--- config.mk ---
export PLATFORM = asap7
export DESIGN_NAME = vector_result_writer_flat
export DESIGN_NICKNAME = d
export VERILOG_FILES = /design/src/rtl/vector_pkg.sv /design/src/rtl/vector_result_writer_if.sv /design/src/rtl/vector_result_writer.sv /design/src/flat_wrapper.sv
export SDC_FILE = /design/constraint.sdc
export NUM_CORES = 1
export LEC_CHECK = 0
export BUFFER_PORTS_ARGS = -buffer_cell BUFx2_ASAP7_75t_R
export CAP_MARGIN = 20
export CORE_AREA = 1 1 19.3 17.7
export CORNER = TC
export DETAILED_ROUTE_END_ITERATION = 8
export DIE_AREA = 0 0 20.3 18.7
export PLACE_DENSITY_LB_ADDON = 0.08
export SLEW_MARGIN = 40
export SYNTH_ARGS = -nofsm -noshare
export SYNTH_HDL_FRONTEND = slang
export SYNTH_SLANG_ARGS = --single-unit
--- constraint.sdc ---
# times in ps, capacitances in fF
create_clock -name clk -period 890 [get_ports clk]
set_clock_uncertainty 5 [all_clocks]
set_input_delay 133.5 -clock clk [delete_from_list [all_inputs] [get_ports clk]]
set_output_delay 133.5 -clock clk [all_outputs]
set_load 0.5 [all_outputs]
--- src/rtl/vector_pkg.sv ---
// Shared constants and types for the vector result writer.
// A vector is split into BEATS memory words, each stored with its own address.
package vector_pkg;

  localparam int VEC_W  = 128;
  localparam int MEM_W  = 32;
  localparam int BEATS  = VEC_W / MEM_W;
  localparam int BEAT_W = (BEATS > 1) ? $clog2(BEATS) : 1;

  typedef enum logic [0:0] {
    IDLE  = 1'b0,
    WRITE = 1'b1
  } wr_state_e;

endpackage

--- src/rtl/vector_result_writer_if.sv ---
// Bundles the vector input handshake and the data-memory store port.
// The master side offers vectors and models memory; the slave side is the writer.
interface vector_result_writer_if
  import vector_pkg::*;
#(
  parameter int N  = VEC_W,
  parameter int W  = MEM_W,
  parameter int AW = 32
) ();

  logic          in_valid;
  logic          in_ready;
  logic [N-1:0]  in_data;
  logic [AW-1:0] in_addr;
  logic          mem_we;
  logic          mem_ready;
  logic [AW-1:0] mem_addr;
  logic [W-1:0]  mem_wdata;
  logic          busy;
  logic          done;

  modport master (
    output in_valid, in_data, in_addr, mem_ready,
    input  in_ready, mem_we, mem_addr, mem_wdata, busy, done
  );

  modport slave (
    input  in_valid, in_data, in_addr, mem_ready,
    output in_ready, mem_we, mem_addr, mem_wdata, busy, done
  );

endinterface

--- src/rtl/vector_result_writer.sv ---
// Stores one N-bit ALU result vector as N/W consecutive W-bit memory beats.
// All store-port outputs come from flops, so in_* never reaches mem_* combinationally.
module vector_result_writer
  import vector_pkg::*;
#(
  parameter int N  = VEC_W,
  parameter int W  = MEM_W,
  parameter int AW = 32
) (
  input  logic                  clk,
  input  logic                  rst,
  vector_result_writer_if.slave bus
);

  localparam int            NB         = N / W;
  localparam int            CW         = (NB > 1) ? $clog2(NB) : 1;
  localparam logic [CW-1:0] LAST_BEAT  = CW'(NB - 1);
  localparam logic [AW-1:0] BEAT_BYTES = AW'(W / 8);

  wr_state_e     state_q, state_d;
  logic [CW-1:0] beat_q, beat_d;
  logic [CW-1:0] beat_nx;
  logic [N-1:0]  data_q, data_d;
  logic [AW-1:0] base_q, base_d;
  logic          mem_we_q, mem_we_d;
  logic [AW-1:0] mem_addr_q, mem_addr_d;
  logic [W-1:0]  mem_wdata_q, mem_wdata_d;
  logic          busy_q, busy_d;
  logic          done_q, done_d;

  // Next-state and next-output computation; outputs are precomputed one cycle ahead
  always_comb begin
    state_d     = state_q;
    beat_d      = beat_q;
    data_d      = data_q;
    base_d      = base_q;
    mem_we_d    = mem_we_q;
    mem_addr_d  = mem_addr_q;
    mem_wdata_d = mem_wdata_q;
    busy_d      = busy_q;
    done_d      = 1'b0;
    beat_nx     = beat_q + CW'(1);

    case (state_q)
      IDLE: begin
        if (bus.in_valid) begin
          state_d     = WRITE;
          data_d      = bus.in_data;
          base_d      = bus.in_addr;
          beat_d      = '0;
          mem_we_d    = 1'b1;
          busy_d      = 1'b1;
          mem_addr_d  = bus.in_addr;
          mem_wdata_d = bus.in_data[W-1:0];
        end else begin
          mem_we_d    = 1'b0;
          busy_d      = 1'b0;
          mem_addr_d  = '0;
          mem_wdata_d = '0;
        end
      end
      WRITE: begin
        if (bus.mem_ready) begin
          if (beat_q == LAST_BEAT) begin
            state_d     = IDLE;
            beat_d      = '0;
            mem_we_d    = 1'b0;
            busy_d      = 1'b0;
            mem_addr_d  = '0;
            mem_wdata_d = '0;
            done_d      = 1'b1;
          end else begin
            beat_d      = beat_nx;
            // Address arithmetic is deliberately modulo 2^AW
            mem_addr_d  = base_q + (AW'(beat_nx) * BEAT_BYTES);
            mem_wdata_d = data_q[beat_nx*W +: W];
          end
        end else begin
          state_d = WRITE;
        end
      end
      default: begin
        state_d     = IDLE;
        beat_d      = '0;
        mem_we_d    = 1'b0;
        busy_d      = 1'b0;
        mem_addr_d  = '0;
        mem_wdata_d = '0;
      end
    endcase
  end

  // State and output registers with synchronous reset
  always_ff @(posedge clk) begin
    if (rst) begin
      state_q     <= IDLE;
      beat_q      <= '0;
      data_q      <= '0;
      base_q      <= '0;
      mem_we_q    <= 1'b0;
      mem_addr_q  <= '0;
      mem_wdata_q <= '0;
      busy_q      <= 1'b0;
      done_q      <= 1'b0;
    end else begin
      state_q     <= state_d;
      beat_q      <= beat_d;
      data_q      <= data_d;
      base_q      <= base_d;
      mem_we_q    <= mem_we_d;
      mem_addr_q  <= mem_addr_d;
      mem_wdata_q <= mem_wdata_d;
      busy_q      <= busy_d;
      done_q      <= done_d;
    end
  end

  assign bus.in_ready  = (state_q == IDLE) && !rst;
  assign bus.mem_we    = mem_we_q;
  assign bus.mem_addr  = mem_addr_q;
  assign bus.mem_wdata = mem_wdata_q;
  assign bus.busy      = busy_q;
  assign bus.done      = done_q;

endmodule

--- src/flat_wrapper.sv ---
// flat-port wrapper written by rule: the top's interface ports become plain ports
module vector_result_writer_flat import vector_pkg::*;
#(
  parameter int N  = VEC_W,
  parameter int W  = MEM_W,
  parameter int AW = 32
)
  (clk, rst, bus_in_valid, bus_in_data, bus_in_addr, bus_mem_ready, bus_in_ready, bus_mem_we, bus_mem_addr, bus_mem_wdata, bus_busy, bus_done);
  vector_result_writer_if #(.N(N), .W(W), .AW(AW)) bus_i ();
  input  logic clk;
  input  logic rst;
  input wire logic [$bits(bus_i.in_valid)-1:0] bus_in_valid;
  input wire logic [$bits(bus_i.in_data)-1:0] bus_in_data;
  input wire logic [$bits(bus_i.in_addr)-1:0] bus_in_addr;
  input wire logic [$bits(bus_i.mem_ready)-1:0] bus_mem_ready;
  output wire logic [$bits(bus_i.in_ready)-1:0] bus_in_ready;
  output wire logic [$bits(bus_i.mem_we)-1:0] bus_mem_we;
  output wire logic [$bits(bus_i.mem_addr)-1:0] bus_mem_addr;
  output wire logic [$bits(bus_i.mem_wdata)-1:0] bus_mem_wdata;
  output wire logic [$bits(bus_i.busy)-1:0] bus_busy;
  output wire logic [$bits(bus_i.done)-1:0] bus_done;
  assign bus_i.in_valid = bus_in_valid;
  assign bus_i.in_data = bus_in_data;
  assign bus_i.in_addr = bus_in_addr;
  assign bus_i.mem_ready = bus_mem_ready;
  assign bus_in_ready = bus_i.in_ready;
  assign bus_mem_we = bus_i.mem_we;
  assign bus_mem_addr = bus_i.mem_addr;
  assign bus_mem_wdata = bus_i.mem_wdata;
  assign bus_busy = bus_i.busy;
  assign bus_done = bus_i.done;
  vector_result_writer #(.N(N), .W(W), .AW(AW)) u_core (.clk(clk), .rst(rst), .bus(bus_i));
endmodule
==> results of run 1 <==
-- worst max-delay path, delay by kind of cell, from the launching register on --
family	cells	cell delay, ps
AO/OA/AOI/OAI	1	24
XOR/XNOR	2	91
adder cells (fa/ha/maj)	1	35
buffers and inverters	1	51
flip-flops	1	54
AND/OR/NAND/NOR	3	199
-- state kept, by name, summed over array words and instances (netlist names) --
register              flops
u_core.bus.mem_addr      32
u_core.beat_q             2
u_core.data_q            96
u_core.bus.mem_wdata     32
u_core.base_q            32
u_core.state_q            1
u_core.bus.busy           1
u_core.bus.done           1
-- worst paths after layout --
| path | slack [ps] | endpoint | start |
|---|---|---|---|
| min | 53 | u_core.bus.mem_addr[1] | u_core.bus.mem_addr[1] |
| max | 406 | u_core.bus.mem_addr[26] | u_core.beat_q[0] |
| max reg2reg | 406 | u_core.bus.mem_addr[26] | u_core.beat_q[0] |
| min reg2reg | 53 | u_core.bus.mem_addr[1] | u_core.bus.mem_addr[1] |
-- cells in the final DEF, fill, tap and decap left out, types with 17 or more instances in the layout --
cell type  Yosys  routed
NAND2x1      136     136
BUFx10         0      20
OA211x2      172     172
INVx1        108     105
NOR2x1        42      42
OA222x2       31      31
BUFx2         92     233
AO32x1        18      18
OR2x2         40      40
OR3x1         17      17
AO21x1        41      41
DFFHQNx1     197     197
OA21x2        29      29
-- area by class of cell --
type,instances,area [sq um]
clock buffer,20,3.95
clock inverter,11,1.74
fill,1657,145
inverter,108,4.78
multi-input combinational,601,64.5
sequential,197,57.4
tap,122,3.56
timing repair buffer,246,19.6
-- power breakdown --
| part | switching (mW) | internal (mW) | leakage, nW | total, mW |
|---|---|---|---|---|
| combinational | 0.0498 | 0.0634 | 79.1 | 0.113 |
| sequential | 0.0153 | 0.287 | 44.5 | 0.303 |
| clock | 0.107 | 0.101 | 7.61 | 0.208 |
| total | 0.172 | 0.452 | 131 | 0.624 |
-- cells by family after synthesis --
kind of cell / Yosys count
fa+ha+maj: 1
compound gates: 327
simple gates: 263
xor+xnor: 10
buf+inv: 203
flops: 197
-- per-layer routing --
metal | vias up | global-route usage
M1 | 3866 | -
M6 | 0 | 0
M5 | 0 | 0.0278
M7 | - | 0
M4 | 126 | 0.0323
M3 | 592 | 0.168
M2 | 5398 | 0.249
==> out/qor.csv, run 1 <==
stage;metric;value;unit
run_status;run_status;complete, no violations;
sta;setup_viol;0;
synthesis;ys_types;27;
placement;dp.cells;1272;
synthesis;synthesis.nets;1166;
synthesis;synth-seq-cells;197;
synthesis;ys_seq_area_frac;0.430;
synthesis;postSynthAreaPerCell;0.134;sq um
routing;firstDrtPassIters;5;
synthesis;synth_ff_type;DFFHQNx1;
global_route;grt_pass1_vias;9165;
routing;dr_wl_m3;1280;microns
routing;num_vias;9982;
synthesis;netlist_top_cells_area;DFFHQNx1 43%, OA211x2 15%, NAND2x1 8.9%;
die;core;301;sq um
synthesis;yosys.area.top_type_share;0.430;
clocking;path_clk_slew;19;ps
placement;placedInstanceArea;149;sq um
setup_path;endpoint_kind;flip-flop;
routing;antenna_left;0;
sta;holdWs;53.1;ps
synthesis;synth_compound_area_frac;0.294;
routing;wire_per_inst;2.36;microns
sta;hold_viol;0;
sta;maxSlewHeadroom;0.449;
die;fp.dieArea;380;sq um
sta;post-route-period-util;0.544;
clocking;clock_sinks;197;
synthesis;post-synth-top-count-cell;DFFHQNx1;
min_path;worstHoldPathType;reg -> reg;
power;p_per_area;4010;mW/mm^2
sta;finalMaxSlewViolations;0;
final_layout;fin_cells;1305;
placement;dp_hpwl;2050;microns
die;die_h;18.7;microns
synthesis;postSynthCellCount;1001;
synthesis;synth_largest_area_cell;DFFHQNx1;
final_layout;layout-drive-gt1-share;0.482;
die;std_cell_rows;61;
clocking;hold_buffers;0;
clocking;cts_max_path_buffers;2;
setup_path;crit_slowest_cell;OR3x2;
power;power;0.624;mW
clocking;cts-root-buf;BUFx4;
die;die_w;20.3;microns
setup_path;crit_path_max_fanout;40;
die;start_util;0.445;
global_route;grt_start_max_net_pins;126;
sta;worst_slew_pin_slew;176;ps
clocking;h-tree-depth;4;
final_layout;design_area;156;sq um
final_layout;n_antenna_cell;0;
sta;fmax;2.07;GHz
sta;fin_crit;484;ps
synthesis;yosys.area_share.xor_xnor;0.0120;
synthesis;synth_warnings;1;
final_layout;nets;1336;
flow_run;drv_cap;0;
clocking;clock_latency;87;ps
synthesis;yosys.area_share.simple;0.175;
final_layout;utilization;0.518;
synthesis;synth_comb_area_leader;compound AO/OA/AOI/OAI gates;
routing;wl_m4;312;microns
sta;rsz0062_at_grt;false;
die;io_pins;232;
clocking;postCtsResizedCells;0;
routing;drc;0;
placement;dp_slack;374;ps
setup_path;crit_top_cell;XOR2x2;
clocking;cts_made_buffers;17;
setup_path;critPathLaunchType;flip-flop;
power;ir_drop;1550;uV
power;cellLeakagePower;131;nW
sta;setup_ws;406;ps
clocking;cts_setup_buffers;0;
routing;initialDrtViolationCount;343;
routing;topRoutingLayerUsed;M5;
placement;routabilityCongestion;0.537;
setup_path;cp.arrival;549;ps
final_layout;syn_to_final_growth;16.4;%
setup_path;cp_data_required_time;955;ps
clocking;cts_tree;built;
global_route;grt_first_pass_wirelength;4690;microns
placement;port_buffers;231;
setup_path;path_cells;BUFx3, XOR2x2, FAx1, OR4x1, OR3x2, OR5x1, XOR2x2, AO32x1;
routing;viasPerCell;7.65;
synthesis;synth-async-reset-ratio;0;
min_path;hold_path_depth;1;
synthesis;netlist_area;134;sq um
setup_path;worstRegToRegCells;8;
setup_path;max_stage_delay;69;ps
routing;wl_m2;1370;microns
global_route;grt_usage;0.0967;
setup_path;critical_path_class;reg -> reg;
synthesis;ys_top_cells_by_count;197 x DFFHQNx1, 172 x OA211x2, 136 x NAND2x1;
sta;setup_tns;0;ps
global_route;grt_overflow;0;
routing;routed_wl;3090;microns
synthesis;synth_adder_area_share;0.00153;
(Power assumes the default switching activity.)
==> run 2: changes to the inputs <==
==> constraint.sdc (replaced) <==
# times in ps, capacitances in fF
create_clock -name clk -period 460 [get_ports clk]
set_clock_uncertainty 5 [all_clocks]
set_input_delay 69 -clock clk [delete_from_list [all_inputs] [get_ports clk]]
set_output_delay 69 -clock clk [all_outputs]
set_load 0.5 [all_outputs]
==> run 2 against run 1 <==
- clock power grew 96%
- critical path type unchanged
- largest power group unchanged
- highest routed layer unchanged
- routed wire length grew 1.1%
- critical path depth shrank 1
- global-route usage grew 0.13 points
- clock-buffer cell count grew 3
==> out/qor.csv, run 2 (synthesized netlist as in run 1, its figures left out) <==
stage;metric;value;unit;change
setup_path;crit_path_max_fanout;16;;-60%
min_path;hold_end;u_core.bus.mem_addr[16];;
final_layout;layout-drive-gt1-share;0.481;;about the same
setup_path;crit_top_cell;XOR2x2;;
min_path;min_from;bus_in_addr[16];;
min_path;worstHoldPathType;in -> reg;;
setup_path;reg2reg_slack;22;ps;-384 ps
power;power;1.21;mW;+94%
routing;firstDrtPassIters;4;;-1
min_path;hold_path_depth;3;;+2
placement;dp_hpwl;2050;microns;about the same
sta;setup_ws;22.2;ps;-384 ps
setup_path;r2r_start;u_core.beat_q[0];;
routing;viasPerCell;7.55;;-1.3%
global_route;grt_usage;0.0980;;+0.00131
clocking;cts_tree;built;;
die;die_h;18.7;microns;unchanged
clocking;cts_setup_buffers;0;;unchanged
routing;drc;0;;unchanged
routing;dr_wl_m3;1330;microns;+3.7%
setup_path;cp_num_buf_inv;0;;-1
global_route;grt_overflow;0;;unchanged
clocking;cts_made_buffers;17;;unchanged
global_route;grt_pass1_vias;9113;;-0.57%
setup_path;path_cells;XOR2x2, FAx1, OR4x1, OR3x2, OR5x1, XOR2x2, AO32x1;;
die;core;301;sq um;unchanged
clocking;clock_sinks;197;;unchanged
setup_path;setup.worst_path.start;u_core.beat_q[0];;
placement;placedInstanceArea;149;sq um;-0.35%
clocking;h-tree-depth;4;;unchanged
die;fp.dieArea;380;sq um;unchanged
final_layout;final_cell_mix;234 x BUFx2, 197 x DFFHQNx1, 172 x OA211x2;;
placement;dp_slack;27.3;ps;-347 ps
global_route;grt_first_pass_wirelength;4740;microns;+1.0%
sta;fmax;2.28;GHz;+11%
run_status;run_status;complete, no violations;;
routing;routed_wl;3120;microns;+1.1%
routing;wl_m4;310;microns;-0.64%
die;start_util;0.445;;unchanged
setup_path;worstRegToRegCells;7;;-1
routing;num_vias;9875;;-1.1%
clocking;postCtsResizedCells;0;;unchanged
final_layout;largest_register_ffs;96;;unchanged
sta;holdWs;5.93;ps;-47.2 ps
placement;port_buffers;231;;unchanged
die;die_w;20.3;microns;unchanged
setup_path;cpLargestDelayFamily;simple AND/OR/NAND/NOR gates;;
power;cellLeakagePower;130;nW;-0.73%
flow_run;drv_cap;0;;unchanged
clocking;path_clk_slew;21;ps;+2 ps
final_layout;top_register;u_core.data_q;;
die;std_cell_rows;61;;unchanged
setup_path;endpoint_kind;flip-flop;;
final_layout;syn_to_final_growth;15.8;%;
setup_path;crit_slowest_cell;OR3x2;;
setup_path;cp.arrival;503;ps;-46 ps
final_layout;n_antenna_cell;0;;unchanged
routing;wl_m2;1360;microns;-0.51%
setup_path;r2r_end;u_core.bus.mem_addr[26];;
die;io_pins;232;;unchanged
sta;worst_slew_pin_slew;292;ps;+115 ps
sta;rsz0062_at_grt;false;;
routing;wire_per_inst;2.38;microns;+0.84%
sta;post-route-period-util;0.952;;+0.408
final_layout;design_area;155;sq um;-0.54%
clocking;hold_buffers;0;;unchanged
placement;routabilityCongestion;0.537;;about the same
setup_path;critPathLaunchType;flip-flop;;
global_route;grt_start_max_net_pins;147;;+17%
clocking;clock_latency;87;ps;about the same
clocking;cts-root-buf;BUFx4;;
sta;maxSlewHeadroom;0.0888;;-0.360
sta;hold_viol;0;;unchanged
power;p_per_area;7830;mW/mm^2;+95%
power;ir_drop;2670;uV;+73%
setup_path;critical_path_class;reg -> reg;;
final_layout;layout_commonest_cell;BUFx2;;
sta;finalMaxSlewViolations;0;;unchanged
sta;fin_crit;438;ps;-46.4 ps
sta;setup_viol;0;;unchanged
sta;setup_tns;0;ps;unchanged
setup_path;cp_data_required_time;525;ps;-429 ps
routing;initialDrtViolationCount;307;;-10%
routing;antenna_left;0;;unchanged
final_layout;nets;1339;;+0.22%
clocking;cts_max_path_buffers;2;;unchanged
setup_path;max_stage_delay;69;ps;about the same
==> run 2: cell types whose count changed in the layout (fill, tap and decap cells not counted), sizes merged <==
| cell | delta |
|---|---|
| BUF | +6 |
| INV | -1 |
| CKINVDC | -2 |
==> run 2: worst max-delay path by stage <==
stage / end / slack (ps) / cells after the start
4_1_cts: u_core.bus.mem_addr[26] / 27 / 7
3_3_place_gp: u_core.bus.mem_addr[26] / 30 / 7
2_1_floorplan: u_core.bus.mem_addr[26] / 3 / 10
5_1_grt: u_core.bus.mem_addr[26] / 12 / 7
3_5_place_dp: u_core.bus.mem_addr[26] / 27 / 7
6_report: u_core.bus.mem_addr[26] / 22 / 7
==> run 2: where the power goes <==
part           switching (mW)  internal (mW)
Combinational          0.0966          0.123
Clock                   0.192          0.215
Sequential             0.0289          0.557
==> run 2: routing by layer <==
metal,GRT usage,share of wire
M2,0.243,0.44
M3,0.178,0.43
M4,0.0347,0.099
M5,0.0279,0.037
M6,0,0
M7,0,0
==> run 2: area by class of cell <==
cell class	instances	area (sq um)
Timing Repair Buffer	249	19.1
Inverter	108	4.75
Multi-Input combinational cell	601	64.5
Tap cell	122	3.56
Clock buffer	23	4.58
Fill cell	1593	146
Sequential cell	197	57.4
Clock inverter	8	0.758
==> run 2: per-stage QoR <==
| stage | cells | util |
|---|---|---|
| 4_1_cts | 1306 | 0.513 |
| 3_3_place_gp | 1275 | 0.495 |
| 3_5_place_dp | 1275 | 0.495 |
| 2_1_floorplan | 1001 | - |
| 5_1_grt | 1308 | 0.515 |
| 6_report | 1308 | 0.515 |
==> run 2: worst min-delay path, cell delays in order <==
cell      delay, ps
BUFx2            17
AOI21x1          12
AOI221x1         14
